--- src/rtl/out_deser_pkg.sv ---
//------------------------------------------------------------------------------
// Module : out_deser_pkg
// Brief  : Shared FSM state type and default sizing for the serial deserializer.
// Rev    : 1.0  initial release
//------------------------------------------------------------------------------
`default_nettype none

package out_deser_pkg;

    typedef enum logic [0:0] {
        IDLE    = 1'b0,
        COLLECT = 1'b1
    } state_t;

    localparam int c_word_w_default     = 8;
    localparam int c_fifo_depth_default = 4;

endpackage

`default_nettype wire

--- src/rtl/out_deser_fifo.sv ---
//------------------------------------------------------------------------------
// Module : out_deser_fifo
// Brief  : Word FIFO with wrap-bit pointers; a pop frees a full slot same edge.
// Rev    : 1.0  initial release
//------------------------------------------------------------------------------
`default_nettype none

module out_deser_fifo #(
    parameter int DATA_W = 8,
    parameter int DEPTH  = 4
) (
    input  logic                      clk,
    input  logic                      rst_n,
    input  logic                      i_push,
    input  logic [DATA_W-1:0]         i_push_data,
    input  logic                      i_pop,
    output logic [DATA_W-1:0]         o_rd_data,
    output logic                      o_full,
    output logic                      o_empty,
    output logic [$clog2(DEPTH):0]    o_count
);

    localparam int c_aw = $clog2(DEPTH);

    logic [c_aw:0]       r_wr_ptr;
    logic [c_aw:0]       r_rd_ptr;
    logic [DATA_W-1:0]   r_mem [DEPTH];
    logic                w_do_push;
    logic                w_do_pop;

    assign o_empty   = (r_wr_ptr == r_rd_ptr);
    assign o_full    = (r_wr_ptr[c_aw-1:0] == r_rd_ptr[c_aw-1:0]) &&
                       (r_wr_ptr[c_aw] != r_rd_ptr[c_aw]);
    assign o_count   = r_wr_ptr - r_rd_ptr;
    assign w_do_pop  = i_pop & ~o_empty;
    assign w_do_push = i_push & (~o_full | w_do_pop);

    // Storage is not reset, so the head is forced to zero while empty.
    assign o_rd_data = o_empty ? '0 : r_mem[r_rd_ptr[c_aw-1:0]];

    always_ff @(posedge clk) begin
        if (!rst_n) begin
            r_wr_ptr <= '0;
            r_rd_ptr <= '0;
        end else begin
            if (w_do_push) r_wr_ptr <= r_wr_ptr + 1'b1;
            if (w_do_pop)  r_rd_ptr <= r_rd_ptr + 1'b1;
        end
    end

    always_ff @(posedge clk) begin
        if (w_do_push) r_mem[r_wr_ptr[c_aw-1:0]] <= i_push_data;
    end

endmodule

`default_nettype wire

--- src/rtl/out_deser.sv ---
//------------------------------------------------------------------------------
// Module : out_deser
// Brief  : LSB-first serial-to-word deserializer feeding a word FIFO.
//          Optional OUT_DESER_PARITY_EN adds a stored word_parity output.
// Rev    : 1.0  initial release
//------------------------------------------------------------------------------
`default_nettype none

module out_deser
    import out_deser_pkg::*;
#(
    parameter int WORD_W     = c_word_w_default,
    parameter int FIFO_DEPTH = c_fifo_depth_default
) (
    input  logic                          tau2015_clk,
    input  logic                          tau2015_rst_n,
    input  logic                          ser_in,
    input  logic                          en,
    output logic [WORD_W-1:0]             word_data,
    output logic                          word_valid,
    input  logic                          word_ready,
    output logic [$clog2(FIFO_DEPTH):0]   fifo_count,
    output logic                          overflow
`ifdef OUT_DESER_PARITY_EN
    ,
    output logic                          word_parity
`endif
);

    localparam int                 c_cnt_w    = $clog2(WORD_W);
    localparam logic [c_cnt_w-1:0] c_last_bit = c_cnt_w'(WORD_W - 1);
`ifdef OUT_DESER_PARITY_EN
    localparam int                 c_data_w   = WORD_W + 1;
`else
    localparam int                 c_data_w   = WORD_W;
`endif

    state_t               r_state;
    state_t               w_next_state;
    logic [c_cnt_w-1:0]   r_bit_cnt;
    logic [WORD_W-1:0]    r_shift;
    logic [WORD_W-1:0]    w_word;
    logic                 w_sample;
    logic                 w_complete;
    logic                 w_pop;
    logic                 w_full;
    logic                 w_empty;
    logic                 r_overflow;
    logic [c_data_w-1:0]  w_fifo_in;
    logic [c_data_w-1:0]  w_fifo_out;

    always_ff @(posedge tau2015_clk) begin
        if (!tau2015_rst_n) r_state <= IDLE;
        else                r_state <= w_next_state;
    end

    always_comb begin
        w_next_state = r_state;
        case (r_state)
            IDLE:    if (en) w_next_state = COLLECT;
            COLLECT: if (en && (r_bit_cnt == c_last_bit)) w_next_state = IDLE;
            default: w_next_state = IDLE;
        endcase
    end

    always_comb begin
        w_sample   = en;
        w_complete = en && (r_state == COLLECT) && (r_bit_cnt == c_last_bit);
    end

    // In IDLE the count is zero, so one indexed write covers both states.
    always_ff @(posedge tau2015_clk) begin
        if (!tau2015_rst_n) begin
            r_bit_cnt <= '0;
            r_shift   <= '0;
        end else if (w_complete) begin
            r_bit_cnt <= '0;
            r_shift   <= '0;
        end else if (w_sample) begin
            r_shift[r_bit_cnt] <= ser_in;
            r_bit_cnt          <= r_bit_cnt + 1'b1;
        end
    end

    always_comb begin
        w_word             = r_shift;
        w_word[WORD_W-1]   = ser_in;
    end

    assign w_pop      = word_ready & ~w_empty;
    assign word_valid = ~w_empty;
    assign overflow   = r_overflow;

    always_ff @(posedge tau2015_clk) begin
        if (!tau2015_rst_n)                      r_overflow <= 1'b0;
        else if (w_complete && w_full && !w_pop) r_overflow <= 1'b1;
    end

`ifdef OUT_DESER_PARITY_EN
    assign w_fifo_in   = {^w_word, w_word};
    assign word_parity = w_fifo_out[WORD_W];
`else
    assign w_fifo_in   = w_word;
`endif
    assign word_data   = w_fifo_out[WORD_W-1:0];

    out_deser_fifo #(
        .DATA_W (c_data_w),
        .DEPTH  (FIFO_DEPTH)
    ) u_fifo (
        .clk         (tau2015_clk),
        .rst_n       (tau2015_rst_n),
        .i_push      (w_complete),
        .i_push_data (w_fifo_in),
        .i_pop       (w_pop),
        .o_rd_data   (w_fifo_out),
        .o_full      (w_full),
        .o_empty     (w_empty),
        .o_count     (fifo_count)
    );

endmodule

`default_nettype wire
--- config.mk ---
export PLATFORM = ihp-sg13g2
export DESIGN_NAME = out_deser
export DESIGN_NICKNAME = d
export VERILOG_FILES = /design/src/rtl/out_deser_pkg.sv /design/src/rtl/out_deser_fifo.sv /design/src/rtl/out_deser.sv
export SDC_FILE = /design/constraint.sdc
export NUM_CORES = 1
export LEC_CHECK = 0
export BUFFER_PORTS_ARGS = -buffer_cell sg13g2_buf_2
export CAP_MARGIN = 5
export CORE_MARGIN = 18
export CORE_UTILIZATION = 51
export CTS_BUF_LIST = sg13g2_buf_8
export DETAILED_ROUTE_END_ITERATION = 10
export GPL_TIMING_DRIVEN = 0
export HOLD_SLACK_MARGIN = 0.05
export PLACE_DENSITY = 0.72
export RECOVER_POWER = 100
export SYNTH_ARGS = -nofsm -noshare
export SYNTH_HDL_FRONTEND = slang
export SYNTH_SLANG_ARGS = --single-unit
--- constraint.sdc ---
create_clock -name tau2015_clk -period 1.8 [get_ports tau2015_clk]
set_clock_uncertainty 0.15 [all_clocks]
set_input_delay 0.27 -clock tau2015_clk [delete_from_list [all_inputs] [get_ports tau2015_clk]]
set_output_delay 0.27 -clock tau2015_clk [all_outputs]
set_load 0.05 [all_outputs]
--- ihp-sg13g2_excerpts/config.mk ---
# From ihp-sg13g2/config.mk (excerpt)
# The design's config.mk overrides what is set with ?=.
export DONT_USE_CELLS += \
sg13g2_lgcp_1 \
sg13g2_sighold \
sg13g2_slgcp_1 \
sg13g2_dfrbp_2
export MIN_ROUTING_LAYER    ?= Metal2
export MAX_ROUTING_LAYER    ?= Metal5
--- ihp-sg13g2_excerpts/tech.lef ---
# From ihp-sg13g2/lef/sg13g2_tech.lef (excerpt)
LAYER Metal2
  TYPE ROUTING ;
  DIRECTION VERTICAL ;
  PITCH 0.48 ;
  WIDTH 0.20 ;
END Metal2
LAYER Metal3
  TYPE ROUTING ;
  DIRECTION HORIZONTAL ;
  PITCH 0.42 ;
  WIDTH 0.20 ;
END Metal3
LAYER Metal4
  TYPE ROUTING ;
  DIRECTION VERTICAL ;
  PITCH 0.48 ;
  WIDTH 0.20 ;
END Metal4
LAYER Metal5
  TYPE ROUTING ;
  DIRECTION HORIZONTAL ;
  PITCH 0.42 ;
  WIDTH 0.20 ;
END Metal5
# From ihp-sg13g2/lef/sg13g2_stdcell.lef (excerpt)
SITE CoreSite
  CLASS CORE ;
  SIZE 0.48 BY 3.78 ;
END CoreSite
--- ihp-sg13g2_excerpts/setRC.tcl ---
# From ihp-sg13g2/setRC.tcl (excerpt)
# kohm/um and pF/um, for estimates until the routed wires are extracted.
set_layer_rc -layer Metal2 -resistance 2.53519E-03 -capacitance 1.69121E-04
set_layer_rc -layer Metal3 -resistance 1.54329E-03 -capacitance 1.82832E-04
set_layer_rc -layer Metal4 -resistance 6.31424E-04 -capacitance 1.66454E-04
set_layer_rc -layer Metal5 -resistance 6.84051E-04 -capacitance 8.57431E-05
set_wire_rc -signal -resistance 2.07259E-03 -capacitance 1.73072E-04
set_wire_rc -clock -resistance 2.48603E-03 -capacitance 1.44812E-04
--- ihp-sg13g2_excerpts/cells.lib ---
/* Parts of the Liberty data used for synthesis and timing (excerpt, values as in the source). It
   holds, for a selection of cell families, the type with the most instances after synthesis of the
   first run. Some cells of the worst setup path after synthesis of the first run are included. Some
   of that path's arcs have their delay table, with only the index points near the path's slews and
   loads. Where several tables fit an arc's edges, the slowest sets its delay; tables that set no
   delay on this path are left out. The other tables are samples, cut to their first index points.
   Other cells, attributes and tables are omitted. */
/* ihp-sg13g2/lib/sg13g2_stdcell_typ_1p20V_25C.lib */
library (sg13g2_stdcell_typ_1p20V_25C) {
  delay_model : table_lookup;
  capacitive_load_unit (1,pf);
  leakage_power_unit : "1pW";
  time_unit : "1ns";
  voltage_unit : "1V";
  nom_temperature : 25;
  nom_voltage : 1.2;
  operating_conditions (sg13g2_stdcell_typ_1p20V_25C) {
    process : 1;
    temperature : 25;
    voltage : 1.2;
  }
  lu_table_template (TIMING_DELAY_7x7ds1) {
    variable_1 : input_net_transition;
    variable_2 : total_output_net_capacitance;
  }
  power_lut_template (passive_POWER_7x1ds1) {
    variable_1 : input_transition_time;
  }
  cell (sg13g2_and2_1) {
    area : 9.072;
    cell_leakage_power : 137.61;
    pin (X) {
      direction : "output";
      function : "(A*B)";
      timing () {
        related_pin : "A";
        timing_sense : positive_unate;
        timing_type : combinational;
        cell_rise (TIMING_DELAY_7x7ds1) {
          index_1 ("0.174, 0.3294, 0.6408");
          index_2 ("0.0234, 0.039, 0.0648");
          values ( \
            "0.190195, 0.234048, 0.305842", \
            "0.222967, 0.266575, 0.337999", \
            "0.270038, 0.31354, 0.384691" \
          );
        }
      }
    }
    pin (A) {
      direction : "input";
      capacitance : 0.00254256;
    }
    pin (B) {
      direction : "input";
      capacitance : 0.00253612;
    }
  }
  cell (sg13g2_buf_1) {
    area : 7.2576;
    pin (X) {
      direction : "output";
      function : "A";
      timing () {
        related_pin : "A";
        timing_sense : positive_unate;
        timing_type : combinational;
        cell_rise (TIMING_DELAY_7x7ds1) {
          index_1 ("0.0186, 0.0966");
          index_2 ("0.0648, 0.108, 0.18");
          values ( \
            "0.230819, 0.350969, 0.551218", \
            "0.26469, 0.385024, 0.585176" \
          );
        }
      }
    }
    pin (A) {
      direction : "input";
      capacitance : 0.00226339;
    }
  }
  cell (sg13g2_dfrbpq_1) {
    area : 48.9888;
    cell_leakage_power : 510.516;
    pin (Q) {
      direction : "output";
      function : "IQ";
      timing () {
        related_pin : "CLK";
        timing_sense : non_unate;
        timing_type : rising_edge;
        cell_rise (TIMING_DELAY_7x7ds1) {
          index_1 ("0.0186, 0.0966");
          index_2 ("0.0234, 0.039, 0.0648");
          values ( \
            "0.221556, 0.264872, 0.336742", \
            "0.259702, 0.303134, 0.374646" \
          );
        }
      }
    }
    pin (CLK) {
      direction : "input";
      capacitance : 0.00276968;
      internal_power () {
        rise_power (passive_POWER_7x1ds1) {
          index_1 ("0.0186, 0.0966, 0.174");
          values ( \
            "0.0110468, 0.0106605, 0.0106869" \
          );
        }
      }
    }
    pin (D) {
      direction : "input";
      capacitance : 0.00141962;
    }
    pin (RESET_B) {
      direction : "input";
      capacitance : 0.00508666;
    }
    ff (IQ,IQN) {
      clear : "RESET_B'";
      clocked_on : "CLK";
      next_state : "D";
    }
  }
  cell (sg13g2_mux2_1) {
    area : 18.144;
    cell_leakage_power : 246.339;
    pin (X) {
      direction : "output";
      function : "(!S*A0)+(S*A1)";
    }
    pin (A0) {
      direction : "input";
      capacitance : 0.00278055;
    }
    pin (A1) {
      direction : "input";
      capacitance : 0.00288461;
    }
    pin (S) {
      direction : "input";
      capacitance : 0.00505031;
    }
  }
  cell (sg13g2_nand2_1) {
    area : 7.2576;
    cell_leakage_power : 81.2456;
    pin (Y) {
      direction : "output";
      function : "!(A*B)";
    }
    pin (A) {
      direction : "input";
      capacitance : 0.00288593;
    }
    pin (B) {
      direction : "input";
      capacitance : 0.00297812;
    }
  }
  cell (sg13g2_nor2_1) {
    area : 7.2576;
    cell_leakage_power : 82.9235;
    pin (Y) {
      direction : "output";
      function : "!(A+B)";
    }
    pin (A) {
      direction : "input";
      capacitance : 0.00304068;
    }
    pin (B) {
      direction : "input";
      capacitance : 0.00291906;
    }
  }
  cell (sg13g2_or3_2) {
    area : 14.5152;
    pin (X) {
      direction : "output";
      function : "(A+B+C)";
      timing () {
        related_pin : "C";
        timing_sense : positive_unate;
        timing_type : combinational;
        cell_rise (TIMING_DELAY_7x7ds1) {
          index_1 ("0.174, 0.3294, 0.6408");
          index_2 ("0.001, 0.0468, 0.078");
          values ( \
            "0.134279, 0.210015, 0.253624", \
            "0.174081, 0.254544, 0.297513", \
            "0.22943, 0.320516, 0.363275" \
          );
        }
      }
    }
    pin (A) {
      direction : "input";
      capacitance : 0.00258569;
    }
    pin (B) {
      direction : "input";
      capacitance : 0.00252154;
    }
    pin (C) {
      direction : "input";
      capacitance : 0.00239671;
    }
  }
  cell (sg13g2_xor2_1) {
    area : 14.5152;
    pin (X) {
      direction : "output";
      function : "(A^B)";
      timing () {
        related_pin : "A";
        timing_sense : positive_unate;
        timing_type : combinational;
        when : "!B";
        cell_rise (TIMING_DELAY_7x7ds1) {
          index_1 ("0.0966, 0.174");
          index_2 ("0.039, 0.0648");
          values ( \
            "0.332504, 0.481608", \
            "0.356604, 0.505868" \
          );
        }
      }
    }
    pin (A) {
      direction : "input";
      capacitance : 0.00574527;
    }
    pin (B) {
      direction : "input";
      capacitance : 0.00513561;
    }
  }
}
* After elaboration in Yosys (flattened, before gate mapping)
Memories as Yosys holds them, arrays and structs flattened. A register that Yosys moved wholly into a read port is not among the register bits.
Index checks and enable logic that the tools add are counted.
Widths: inputs -> output; s select.
** Word-level totals
- ROM bits :: 0
- Output and inout bits :: 13
- Bits in registers :: 19
- Bits in latches :: 0
- Bits in writable memories :: 32
- Input port bits :: 5
- Memories :: 1
- Word-level logic and storage cells :: 45
** Cells by class
- Magnitude comparators :: 2
- Reductions and logical operators :: 9
- Equality and inequality tests :: 4
- Bitwise operators :: 8
- Multipliers :: 0
- Shifts and indexed selects :: 0
- $add $sub $neg :: 4
- Multiplexer cells :: 11
- Divide/modulo/power cells :: 0
** Memory list
- u_fifo.r_mem :: depth 4, width 8, read ports 1, clocked after Yosys merged registers in 1, wr ports 1, line out_deser_fifo.sv:27 : logic [DATA_W-1:0] r_mem [DEPTH];
** Operators by type and width (number)
- $add 3x1->3 const B :: 3
- $bwmux 8 :: 1
- $mux 8 :: 1
- $logic_and 1x1->1 :: 7
- $mux 1 :: 5
- $lt 3x4->1 const B :: 1
- $mux 2 :: 2
- $not 1->1 :: 4
- $and 1x1->1 :: 3
- $demux 1 s3 :: 1
- $eq 3x3->1 :: 1
- $eq 3x3->1 const B :: 1
- $ge 3x1->1 const B :: 1
- $sub 3x3->3 :: 1
- $eq 2x2->1 :: 1
- $pmux 1 s2 :: 1
- $reduce_or 2->1 :: 1
- $logic_not 1->1 :: 1
- $ne 1x1->1 :: 1
- $or 1x1->1 :: 1

* Logic depth before layout (Yosys ltp)
Gate-level depths: netlist of the first run.
- Depth after elaboration :: 8
- Mapped depth :: 5
- Mapped depth without buffers :: 4

* Cells and area by module
Synthesis of the first run repeated with hierarchy kept, for this count alone.
** Second synthesis, totals
- Cell total of the unflattened synthesis :: 209
- Area total of the unflattened synthesis :: 4606.8 sq um
** Modules (own cells, without submodules)
- out_deser_fifo :: seq. area each 1959.6 sq um, area an instance 3539.9 sq um, cells each 143, times used 1
- out_deser :: seq. area each 587.9 sq um, area an instance 1066.9 sq um, cells each 66, times used 1

* Worst setup path after synthesis of the first run
No wires, ideal clock.
- Path type :: flip-flop to output port
- Start point :: register u_fifo.r_wr_ptr[0]
- End point :: output word_data[0]
- Required time :: 1.380 ns
- Path buffers :: 1
- Slack :: -0.065 ns
- Data arrival time :: 1.445 ns
- Cell stages (with the launch flop) :: 5
- Cells stage by stage :: dfrbpq_1 xor2_1 or3_2 buf_1 and2_1
** Between the ends
- Longest elaborated chain between the ends :: 2
** Ends and longest elaborated chain
- start, declared :: line out_deser_fifo.sv:25 : logic [c_aw:0] r_wr_ptr;
- start signal, assigned :: line out_deser_fifo.sv:46 : if (w_do_push) r_wr_ptr <= r_wr_ptr + 1'b1;
- $eq 3x3->1 :: line out_deser_fifo.sv:31 : assign o_empty = (r_wr_ptr == r_rd_ptr);
- $mux 8 :: line out_deser_fifo.sv:39 : assign o_rd_data = o_empty ? '0 : r_mem[r_rd_ptr[c_aw-1:0]];
- end, declared :: line out_deser.sv:19 : output logic [WORD_W-1:0] word_data,
Every way passes these cells.

* Worst setup path after layout of the first run
- Start point :: register u_fifo.r_rd_ptr[1]
- End point :: output word_data[4]
** Between the ends
- Longest elaborated chain between the ends :: 2
** Ends and longest elaborated chain
- start, declared :: line out_deser_fifo.sv:26 : logic [c_aw:0] r_rd_ptr;
- start signal, assigned :: line out_deser_fifo.sv:47 : if (w_do_pop) r_rd_ptr <= r_rd_ptr + 1'b1;
- $eq 3x3->1 :: line out_deser_fifo.sv:31
- $mux 8 :: line out_deser_fifo.sv:39
Every way passes these cells.

* Use of the excerpt's cells after synthesis of the first run
** Cells by type
- dfrbpq_1 :: number 52, total area 2547.4 sq um
- mux2_1 :: number 42, total area 762.0 sq um
- nor2_1 :: number 16, total area 116.1 sq um
- and2_1 :: number 13, total area 117.9 sq um
- nand2_1 :: number 7, total area 50.8 sq um
- xor2_1 :: number 5, total area 72.6 sq um
- or3_2 :: number 4, total area 58.1 sq um
- buf_1 :: number 4, total area 29.0 sq um
- types not in the excerpt (16) :: number 48, total area 765.7 sq um
- all cells :: number 191, total area 4519.7 sq um

* Slew, load and delay along the worst setup path after synthesis of the first run
No wires, ideal clock.
** Start of the path
- Path type :: flip-flop to output port
- Clock arrival at the launching flip-flop :: 0.0000 ns
** Arc by arc
- dfrbpq_1 :: timing arc CLK->Q, edges rise->rise, input transition 0.0000 ns, load 0.0252 pF, arc delay 0.2174 ns, arrival at the output 0.2174 ns
- xor2_1 :: timing arc A->X, edges rise->rise, input transition 0.1102 ns, load 0.0582 pF, arc delay 0.4478 ns, arrival at the output 0.6652 ns
- or3_2 :: timing arc C->X, edges rise->rise, input transition 0.5014 ns, load 0.0085 pF, arc delay 0.2188 ns, arrival at the output 0.8840 ns
- buf_1 :: timing arc A->X, edges rise->rise, input transition 0.0506 ns, load 0.0735 pF, arc delay 0.2688 ns, arrival at the output 1.1528 ns
- and2_1 :: timing arc A->X, edges rise->rise, input transition 0.3057 ns, load 0.0500 pF, arc delay 0.2921 ns, arrival at the output 1.4448 ns
** At the end point
- Data arrival time :: 1.4448 ns
- Required time :: 1.3800 ns
- Slack :: -0.0648 ns

==> results.yml, run 1 <==
run_status:
  status: "complete, no violations"
die:
  die_w_um: 130
  rows: 24
  coreArea_mm2: 0.00849
  start_util: 0.532
  tapCellCount: 0
  die_h_um: 130
  io_pins: 18
  die-area_mm2: 0.0169
power_and_ir_drop:
  p_comb_frac: 0.020
  clock_power_share: 0.285
  power.leakage_nw: 225
  power_density_mw_per_mm2: 427
  p_sw_frac: 0.137
  internal_power_w: 0.00196
  finalPower_w: 0.00228
  switching_power_w: 0.000313
  peakVddDrop_uv: 3260
  seqPwrFrac: 0.696
route:
  dr_wl_metal3_mm: 2.92
  vias_per_cell: 5.34
  routedWlPerCell_um: 23.3
  dr.pass1.iters: 4
  vias: 1522
  antenna_left: 0
  drt_iter0_drc: 57
  totalWireLength_mm: 6.65
  route.detailed.drc: 0
  wl_metal4_um: 44
  drt-metal2-wl_mm: 3.68
place:
  dpl.cell_count: 264
  place_congestion: 0.453
  placed_cell_area_mm2: 0.00510
  dp_hpwl_mm: 4.75
  numPortBuffers: 17
synth:
  synth_area_per_cell_um2: 23.7
  synth-xor-area-share: 0.0289
  yosys.area_share.simple: 0.125
  synth_mux_area_frac: 0.236
  synth_top_area_cell: "dfrbpq_1"
  yosysUniqueCellTypes: 24
  yosys.area.top_type_share: 0.564
  yosys_register_bits: 52
  synth_comb_area_leader: "multiplexers"
  ys_seq_area_frac: 0.564
  synth-compound-area-share: 0.0201
  syn_area_mm2: 0.00452
  ys_warn_count: 1
  yosys-top-cells-area: "dfrbpq_1 56%, mux2_1 17%, mux4_1 6.7%"
  syn_inst: 191
sta:
  fin_crit_ns: 1.68
  fin_crit_sh: 0.934
  slew_headroom: 0.835
  drv_fanout: 0
  worst_pin_slew_ns: 0.413
  hold_viol: 0
  setup-violations-final: 0
  rsz0062_at_grt: "no"
  finalMaxSlewViolations: 0
  setup_tns_ns: 0
  clock.fmax_ghz: 0.595
finish:
  fillCellCount: 425
  fin_cells: 285
  diodes: 0
  drive_above_1_share: 0.137
  nets: 288
  syn_to_final_growth_pct: 17.9
  stdcell_area_mm2: 0.00533
clocking:
  path_clk_slew_ns: 0.03
  cts-buffers-inserted: 9
  cts_root_buf: "buf_8"
  cts_hold_buffers: 0
  htreeDepth: 3
  cts_tree: "built"
  cts_max_path_buffers: 2
  insertion_delay_ns: 0.17
  clock_sinks: 52
global_routing:
  antenna_found_initial: 0
  grtUsageTotal: 0.0576
  grt_max_degree: 9
  gr-total-overflow: 0
  grt_pass1_vias: 1600
  grt_pass1_wl_mm: 10.5
critical_path:
  worst-endpoint-arrival_ns: 1.26
  cp_slowest_cell: "dfrbpq_1"
  critPathKind: "reg -> out"
  cpPeakStageDelay_ns: 0.24
  critical_path.endpoint_type: "output port"
  cp_cell_sequence: "xor2_1 > or3_2 > buf_2 > buf_4 > and2_2 > buf_2"
  crit_top_cell: "buf_2"
  crit_required_ns: 1.38
  critPathLaunchType: "flip-flop"
  cp_max_fo: 8
hold_path:
  hp-class: "reg -> reg"
job:
  drv_cap: 0
per-layer routing:
layer,track usage,share of wire,vias to the layer above
Metal5,0,0,-
Metal4,0,0.0066,0
Metal3,0.0885,0.44,10
Metal2,0.150,0.55,656
Metal1,-,-,856
path summary, 6_finish.rpt:
check,startpoint,end,slack [ns],depth (start not counted)
setup / recovery,u_fifo.r_rd_ptr[1],word_data[4],0.12,6
hold / removal,overflow,overflow,0.14,2
setup reg to reg,u_fifo.r_rd_ptr[1],u_fifo.r_mem[2][6],0.13,8
hold reg to reg,overflow,overflow,0.14,2
cells by family after synthesis:
kind of cell | Yosys count
compound gates | 10
xor+xnor | 9
buf+inv | 9
flops | 52
mux | 50
other cells | 1
simple gates | 60
sequential cells by signal, summed over array words and instances, names as in the netlist, named ones only:
signal	count
r_state	1
overflow	1
r_bit_cnt	3
u_fifo.r_wr_ptr	3
r_shift	7
u_fifo.r_rd_ptr	3
u_fifo.r_mem	32
power groups by stage:
stage               logic [W]  clock network, W  registers, W
floorplan           0.0000319                 0       0.00160
global route        0.0000517          0.000710       0.00158
global placement    0.0000414                 0       0.00160
CTS                 0.0000434          0.000664       0.00158
detailed placement  0.0000433                 0       0.00160
finish              0.0000449          0.000648       0.00158
layout make-up:
type	count	area (µm²)	share of cell area
plain buffers	7	52.6	0.00988
clock buffers	9	212	0.0399
clock inverters	4	21.8	0.00409
inverters	2	10.9	0.00204
multi-input cells	129	1850	0.348
flip-flops and latches	52	2550	0.479
tie cells	52	377	0.0708
repair buffers	30	249	0.0467
critical path, delay by kind of cell, from the launching register on:
| kind | cells | cell delay (ns) |
|---|---|---|
| XOR/XNOR | 1 | 0.19 |
| buffers and inverters | 3 | 0.40 |
| flip-flops | 1 | 0.24 |
| AND/OR/NAND/NOR | 2 | 0.26 |
Yosys cell counts:
| cell type | n |
|---|---|
| nand4_1 | 1 |
| and4_1 | 1 |
| dfrbpq_1 | 52 |
| mux2_1 | 42 |
| nor2b_1 | 5 |
| tiehi | 1 |
| nand2b_1 | 4 |
| nand2_2 | 1 |
| nand3_1 | 3 |
| xor2_1 | 5 |
| mux4_1 | 8 |
| inv_1 | 2 |
| buf_8 | 3 |
| nor3_1 | 2 |
| nor4_2 | 2 |
| or4_2 | 1 |
| and2_1 | 13 |
| nor2_1 | 16 |
| nand2_1 | 7 |
| xnor2_1 | 4 |
| a21oi_1 | 6 |
| or3_2 | 4 |
| buf_1 | 4 |
| o21ai_1 | 4 |
layout by cell type, fill, tap and decap left out, types with 2 or more instances in the layout:
master	Yosys	final
a21oi_1	6	6
inv_1	2	6
and2_1	13	5
xor2_1	5	5
nor2_1	16	16
nor3_1	2	2
nor2b_1	5	5
nand2b_1	4	4
dfrbpq_1	52	51
buf_8	3	9
or3_2	4	4
mux4_1	8	8
o21ai_1	4	4
xnor2_1	4	4
mux2_1	42	42
buf_2	0	14
and2_2	0	8
nand2_1	7	8
nand3_1	3	3
buf_1	4	22
tiehi	1	52
through the flow:
| step | setup slack (ns) | utilization | hold WS [ns] |
|---|---|---|---|
| final | 0.118 | 0.627 | 0.144 |
| after global routing | 0.00627 | 0.627 | 0.153 |
| after CTS | 0.0176 | 0.628 | 0.144 |
| after detailed placement | 0.0226 | 0.600 | 0.135 |
| after global placement | 0.0529 | 0.596 | 0.127 |
| after floorplan | 0.0969 | - | 0.149 |
repair_timing:
action	CTS	global route
pin swaps	0	4
resized for setup	1	4
setup buffers	0	8
setup endpoints to repair	6	29
Power figures use the tool's default switching activity.
==> run 2: changes to the inputs <==
--- a/config.mk
+++ b/config.mk
@@ -5,16 +5,18 @@
 export SDC_FILE = /design/constraint.sdc
 export NUM_CORES = 1
 export LEC_CHECK = 0
+export ABC_AREA = 1
 export BUFFER_PORTS_ARGS = -buffer_cell sg13g2_buf_2
 export CAP_MARGIN = 5
 export CORE_MARGIN = 18
-export CORE_UTILIZATION = 51
+export CORE_UTILIZATION = 61
 export CTS_BUF_LIST = sg13g2_buf_8
 export DETAILED_ROUTE_END_ITERATION = 10
 export GPL_TIMING_DRIVEN = 0
 export HOLD_SLACK_MARGIN = 0.05
-export PLACE_DENSITY = 0.72
+export PLACE_DENSITY = 0.83
 export RECOVER_POWER = 100
+export REMOVE_ABC_BUFFERS = 1
 export SYNTH_ARGS = -nofsm -noshare
 export SYNTH_HDL_FRONTEND = slang
 export SYNTH_SLANG_ARGS = --single-unit
==> run 2 against run 1 <==
Net effect: area after synthesis up 9.5%; sequential power about the same; setup slack worse by 0.0030 ns; synthesized cell count up 68%; largest cell class unchanged; first-iteration DRC count rose to 3.3 times the previous value; count of clock-buffer cells in the layout unchanged; non-clock buffer count up 6.
==> results.yml, run 2 <==
synth:
  synth_commonest_cells: "71 x nand2_1, 52 x dfrbpq_1, 35 x nor2_1, 28 x inv_1, 25 x a21oi_1"
  yosys-top-cells-area: "dfrbpq_1 51%, nand2_1 10%, nand4_1 5.3%"
  synth_top_area_cell: "dfrbpq_1"
  yosys_register_bits: 52
  syn_area_mm2: 0.00495
  synthFlopType: "dfrbpq_1"
  yosysUniqueCellTypes: 25
  synth_area_per_cell_um2: 15.4
  ys_warn_count: 1
  synth_most_common_cell: "nand2_1"
  syn_inst: 321
  yosys.area.top_type_share: 0.515
  ys_seq_area_frac: 0.515
finish:
  mostFrequentLayoutCells: "71 x nand2_1, 52 x dfrbpq_1, 52 x tiehi"
  nets: 414
  diodes: 0
  syn_to_final_growth_pct: 14.3
  stdcell_area_mm2: 0.00566
  drive_above_1_share: 0.0852
  final_common_cell: "nand2_1"
  largest_reg_flops: 32
sta:
  setup_tns_ns: 0
  drv_fanout: 0
  setup-violations-final: 0
  finalMaxSlewViolations: 0
  clock.fmax_ghz: 0.594
  slew_headroom: 0.881
  fin_crit_ns: 1.68
  worst_pin_slew_ns: 0.298
  rsz0062_at_grt: "no"
  hold_viol: 0
  fin_crit_sh: 0.936
die:
  io_pins: 18
  coreArea_mm2: 0.00780
  tapCellCount: 0
  die-area_mm2: 0.0159
  die_h_um: 126
  die_w_um: 126
  start_util: 0.634
  rows: 23
critical_path:
  cp_max_fo: 8
  reg2reg_to: "u_fifo.r_mem[0][0]"
  r2r_setup_slack_ns: 0.14
  worst-endpoint-arrival_ns: 1.26
  critPathKind: "reg -> out"
  critPathLaunchType: "flip-flop"
  critical_path.endpoint_type: "output port"
  reg2reg_depth: 9
  crit_required_ns: 1.38
  reg2reg_from: "u_fifo.r_wr_ptr[1]"
global_routing:
  gr-total-overflow: 0
  grt_max_degree: 9
  antenna_found_initial: 0
  grt_pass1_vias: 2362
  grtUsageTotal: 0.0820
  grt_pass1_wl_mm: 14.4
clocking:
  cts_tree: "built"
  htreeDepth: 3
  insertion_delay_ns: 0.18
  path_clk_slew_ns: 0.03
  cts-buffers-inserted: 9
  cts_hold_buffers: 0
  cts_max_path_buffers: 2
  clock_sinks: 52
  cts_root_buf: "buf_8"
route:
  route.detailed.drc: 0
  drt-metal2-wl_mm: 4.70
  vias: 2389
  dr_wl_metal3_mm: 3.69
  wl_metal4_um: 500
  dr.pass1.iters: 4
  routedWlPerCell_um: 21.6
  totalWireLength_mm: 8.89
  antenna_left: 0
  drt_iter0_drc: 190
  highest_layer: "Metal4"
  vias_per_cell: 5.81
place:
  placed_cell_area_mm2: 0.00538
  dp_hpwl_mm: 6.59
  place_congestion: 0.454
  numPortBuffers: 17
job:
  drv_cap: 0
run_status:
  status: "complete, no violations"
power_and_ir_drop:
  power.leakage_nw: 156
  peakVddDrop_uv: 3270
  power_density_mw_per_mm2: 402
hold_path:
  holdPathStages: 2
  whs_endpoint: "u_fifo.r_mem[0][5]"
  hp-class: "reg -> reg"
  worstHoldStart: "u_fifo.r_mem[0][5]"
-- run 2: cell types whose count changed in the layout (fill, tap and decap cells not counted), sizes merged, moves of 4 or more --
cell    change
nand2      +66
nor2       +21
a21oi      +19
nand3      +10
mux4        -8
mux2       -37
inv        +27
buf         +6
and2       -12
nand4      +23
a22oi       +8
nand2b      +6
o21ai       +5
or3         -4
-- run 2: worst max path at each step --
| stage | start | to | slack, ns | cells after the start |
|---|---|---|---|---|
| 6_report | flip-flop | word_data[1] | 0.12 | 8 |
| 5_1_grt | flip-flop | word_data[1] | 0.004 | 8 |
| 4_1_cts | u_fifo.r_wr_ptr[1] | u_fifo.r_mem[2][2] | 0.01 | 8 |
| 3_5_place_dp | en | u_fifo.r_mem[0][0] | -0.11 | 9 |
| 3_3_place_gp | en | u_fifo.r_mem[0][0] | -0.73 | 6 |
| 2_1_floorplan | u_fifo.r_wr_ptr[0] | word_data[0] | -0.09 | 5 |
-- run 2: cell type report --
type                    instances  area [µm²]
fillers                       376        2140
clock buffers                   9         212
tie cells                      52         377
flip-flops and latches         52        2550
repair buffers                 43         368
inverters                      29         161
clock inverters                 4        21.8
multi-input cells             222        1970
-- run 2: cell families after synthesis --
| kind of cell | after synthesis | synth area share |
|---|---|---|
| buffers and inverters | 46 | 0.0858 |
| xor gates and xnor gates | 5 | 0.0147 |
| and+or+nand+nor | 170 | 0.285 |
| DFF | 52 | 0.515 |
| AOI/OAI and AO/OA | 42 | 0.0799 |
| muxes | 5 | 0.0183 |
| other | 1 | 0.00147 |
-- run 2: power breakdown --
group / switching [W] / internal (W)
clock: 0.000285 / 0.000375
combinational: 0.0000320 / 0.0000103
sequential: 0.00000697 / 0.00156
total: 0.000324 / 0.00195
-- run 2: metal layers --
layer,track usage,vias to the layer above
Metal1,-,1234
Metal2,0.223,1065
Metal3,0.117,90
Metal4,0.00271,0
Metal5,0,-
-- run 2: metrics by stage --
stage	instances	setup slack [ns]	utilization	total power [W]	hold WS [ns]
finish	411	0.115	0.725	0.00227	0.134
floorplan	355	-0.0878	-	0.00161	0.114
CTS	410	0.0116	0.722	0.00227	0.135
global placement	372	-0.731	0.668	0.00162	0.123
global route	411	0.00397	0.725	0.00233	0.150
detailed placement	395	-0.113	0.689	0.00163	0.126
-- run 2: worst max-delay path, stage by stage, from the launching register on --
cell and delay [ns]:
dfrbpq_1 0.18, buf_2 0.14, inv_1 0.17, buf_4 0.17
nand2_1 0.06, o21ai_1 0.06, a22oi_1 0.08, nor2_1 0.07
buf_2 0.15
-- run 2: what timing repair did --
action                     in CTS  in global routing
setup buffers                   2                  2
gates cloned                    0                  0
setup endpoints to repair       4                 29
resized for setup               2                  4
==> run 3: changes to the inputs <==
--- a/config.mk
+++ b/config.mk
@@ -7,14 +7,13 @@
 export LEC_CHECK = 0
 export ABC_AREA = 1
 export BUFFER_PORTS_ARGS = -buffer_cell sg13g2_buf_2
-export CAP_MARGIN = 5
 export CORE_MARGIN = 18
-export CORE_UTILIZATION = 61
+export CORE_UTILIZATION = 65
 export CTS_BUF_LIST = sg13g2_buf_8
 export DETAILED_ROUTE_END_ITERATION = 10
 export GPL_TIMING_DRIVEN = 0
 export HOLD_SLACK_MARGIN = 0.05
-export PLACE_DENSITY = 0.83
+export PLACE_DENSITY = 0.88
 export RECOVER_POWER = 100
 export REMOVE_ABC_BUFFERS = 1
 export SYNTH_ARGS = -nofsm -noshare
==> constraint.sdc (replaced) <==
create_clock -name tau2015_clk -period 2.1 [get_ports tau2015_clk]
set_clock_uncertainty 0.15 [all_clocks]
set_input_delay 0.315 -clock tau2015_clk [delete_from_list [all_inputs] [get_ports tau2015_clk]]
set_output_delay 0.315 -clock tau2015_clk [all_outputs]
set_load 0.05 [all_outputs]
==> run 3 against run 2 <==
Net effect: cell count is the same; first-iteration DRC count shrank 22%; non-clock buffer count is the same; routed wire length shrank 3.6%; sequential share of layout area grew 0.41 points; die area shrank 4.4%; utilization grew 5.1 points; combinational power shrank 16%; count of clock-buffer cells in the layout is the same; highest routed layer unchanged.
==> results.yml, run 3 (same netlist as run 2, synthesis figures left out) <==
die:
  die_w_um: 123
  start_util: 0.685
  die_h_um: 123
  coreArea_mm2: 0.00722
  die-area_mm2: 0.0152
  rows: 22
  tapCellCount: 0
  io_pins: 18
sta:
  slew_headroom: 0.838
  fin_crit_sh: 0.922
  setup-violations-final: 0
  worst_pin_slew_ns: 0.407
  clock.fmax_ghz: 0.516
  fin_crit_ns: 1.94
  finalMaxSlewViolations: 0
  rsz0062_at_grt: "no"
  hold_viol: 0
  drv_fanout: 0
  setup_tns_ns: 0
route:
  drt_iter0_drc: 149
  vias_per_cell: 5.59
  vias: 2297
  route.detailed.drc: 0
  routedWlPerCell_um: 20.8
  antenna_left: 0
  totalWireLength_mm: 8.56
  dr.pass1.iters: 4
global_routing:
  grt_max_degree: 9
  gr-total-overflow: 0
  grt_pass1_vias: 2319
  antenna_found_initial: 0
  grt_pass1_wl_mm: 14.1
  grtUsageTotal: 0.0809
critical_path:
  crit_required_ns: 1.63
  critical_path.endpoint_type: "output port"
  critPathKind: "reg -> out"
  worst-endpoint-arrival_ns: 1.47
  critPathLaunchType: "flip-flop"
  cp_max_fo: 8
  r2r_setup_slack_ns: 0.20
clocking:
  htreeDepth: 3
  cts-buffers-inserted: 9
  clock_sinks: 52
  cts_max_path_buffers: 2
  cts_tree: "built"
  ctsResizeCount: 0
  cts_root_buf: "buf_8"
  path_clk_slew_ns: 0.03
  insertion_delay_ns: 0.17
run_status:
  status: "complete, no violations"
finish:
  nets: 414
  diodes: 0
  fin_cells: 411
  mostFrequentLayoutCells: "73 x nand2_1, 52 x dfrbpq_1, 52 x tiehi"
  drive_above_1_share: 0.0511
  final_common_cell: "nand2_1"
  largest_reg_flops: 32
  syn_to_final_growth_pct: 13.3
  stdcell_area_mm2: 0.00561
power_and_ir_drop:
  peakVddDrop_uv: 3160
  power_density_mw_per_mm2: 346
  power.leakage_nw: 126
hold_path:
  hp-class: "reg -> reg"
place:
  dp_hpwl_mm: 6.52
  placed_cell_area_mm2: 0.00538
  place_congestion: 0.458
  dpl.cell_count: 396
  numPortBuffers: 17
job:
  drv_cap: 0
==> run 3: cell count changes in the layout (fill, tap and decap cells not counted) <==
cell,delta
buf_4,-4
inv_2,-1
buf_2,-7
nand2_2,-2
nand2_1,+2
buf_1,+11
inv_1,+1
==> run 3: worst paths after layout <==
check                     startpoint                 end  depth (start not counted)
setup / recovery           flip-flop        word_data[3]                          9
hold / removal    u_fifo.r_mem[2][3]  u_fifo.r_mem[2][3]                          2
setup reg to reg  u_fifo.r_wr_ptr[1]  u_fifo.r_mem[0][5]                          9
hold reg to reg   u_fifo.r_mem[2][3]  u_fifo.r_mem[2][3]                          2
==> run 3: report_power, final <==
part / switching, W / internal, W / total, W
logic: 0.0000267 / 0.00000878 / 0.0000355
clock network: 0.000239 / 0.000321 / 0.000560
registers: 0.00000584 / 0.00134 / 0.00135
total: 0.000272 / 0.00167 / 0.00194
==> run 3: routing by layer <==
metal,wire [µm],track usage
Metal2,4630,0.222
Metal5,0,0
Metal4,369,0
Metal3,3560,0.115
==> run 3: what timing repair did <==
action / 4_1_cts / 5_1_grt
hold buffers: 0 / 0
setup endpoints to repair: 0 / 2
setup buffers: 0 / 2
==> run 3: metrics by stage <==
stage / power (W) / hold slack (ns) / util / setup WS [ns]
floorplan: 0.00138 / 0.114 / - / 0.167
global placement: 0.00139 / 0.123 / 0.721 / -0.465
detailed placement: 0.00139 / 0.129 / 0.745 / 0.0842
CTS: 0.00194 / 0.138 / 0.777 / 0.173
global route: 0.00199 / 0.152 / 0.776 / 0.0301
finish: 0.00194 / 0.139 / 0.776 / 0.164
==> run 3: layout make-up <==
class,count,area (µm²)
flip-flops and latches,52,2550
multi-input cells,222,1960
fillers,327,1620
tie cells,52,377
repair buffers,43,327
clock buffers,9,212
inverters,29,160
clock inverters,4,21.8
==> run 3: critical path: stages, from the launching register on <==
cell and delay (ns):
dfrbpq_1 0.20, buf_1 0.19, inv_1 0.06, buf_1 0.16, buf_1 0.21, nand2_1 0.08, o21ai_1 0.05, a22oi_1 0.07
nor2_1 0.06, buf_1 0.21
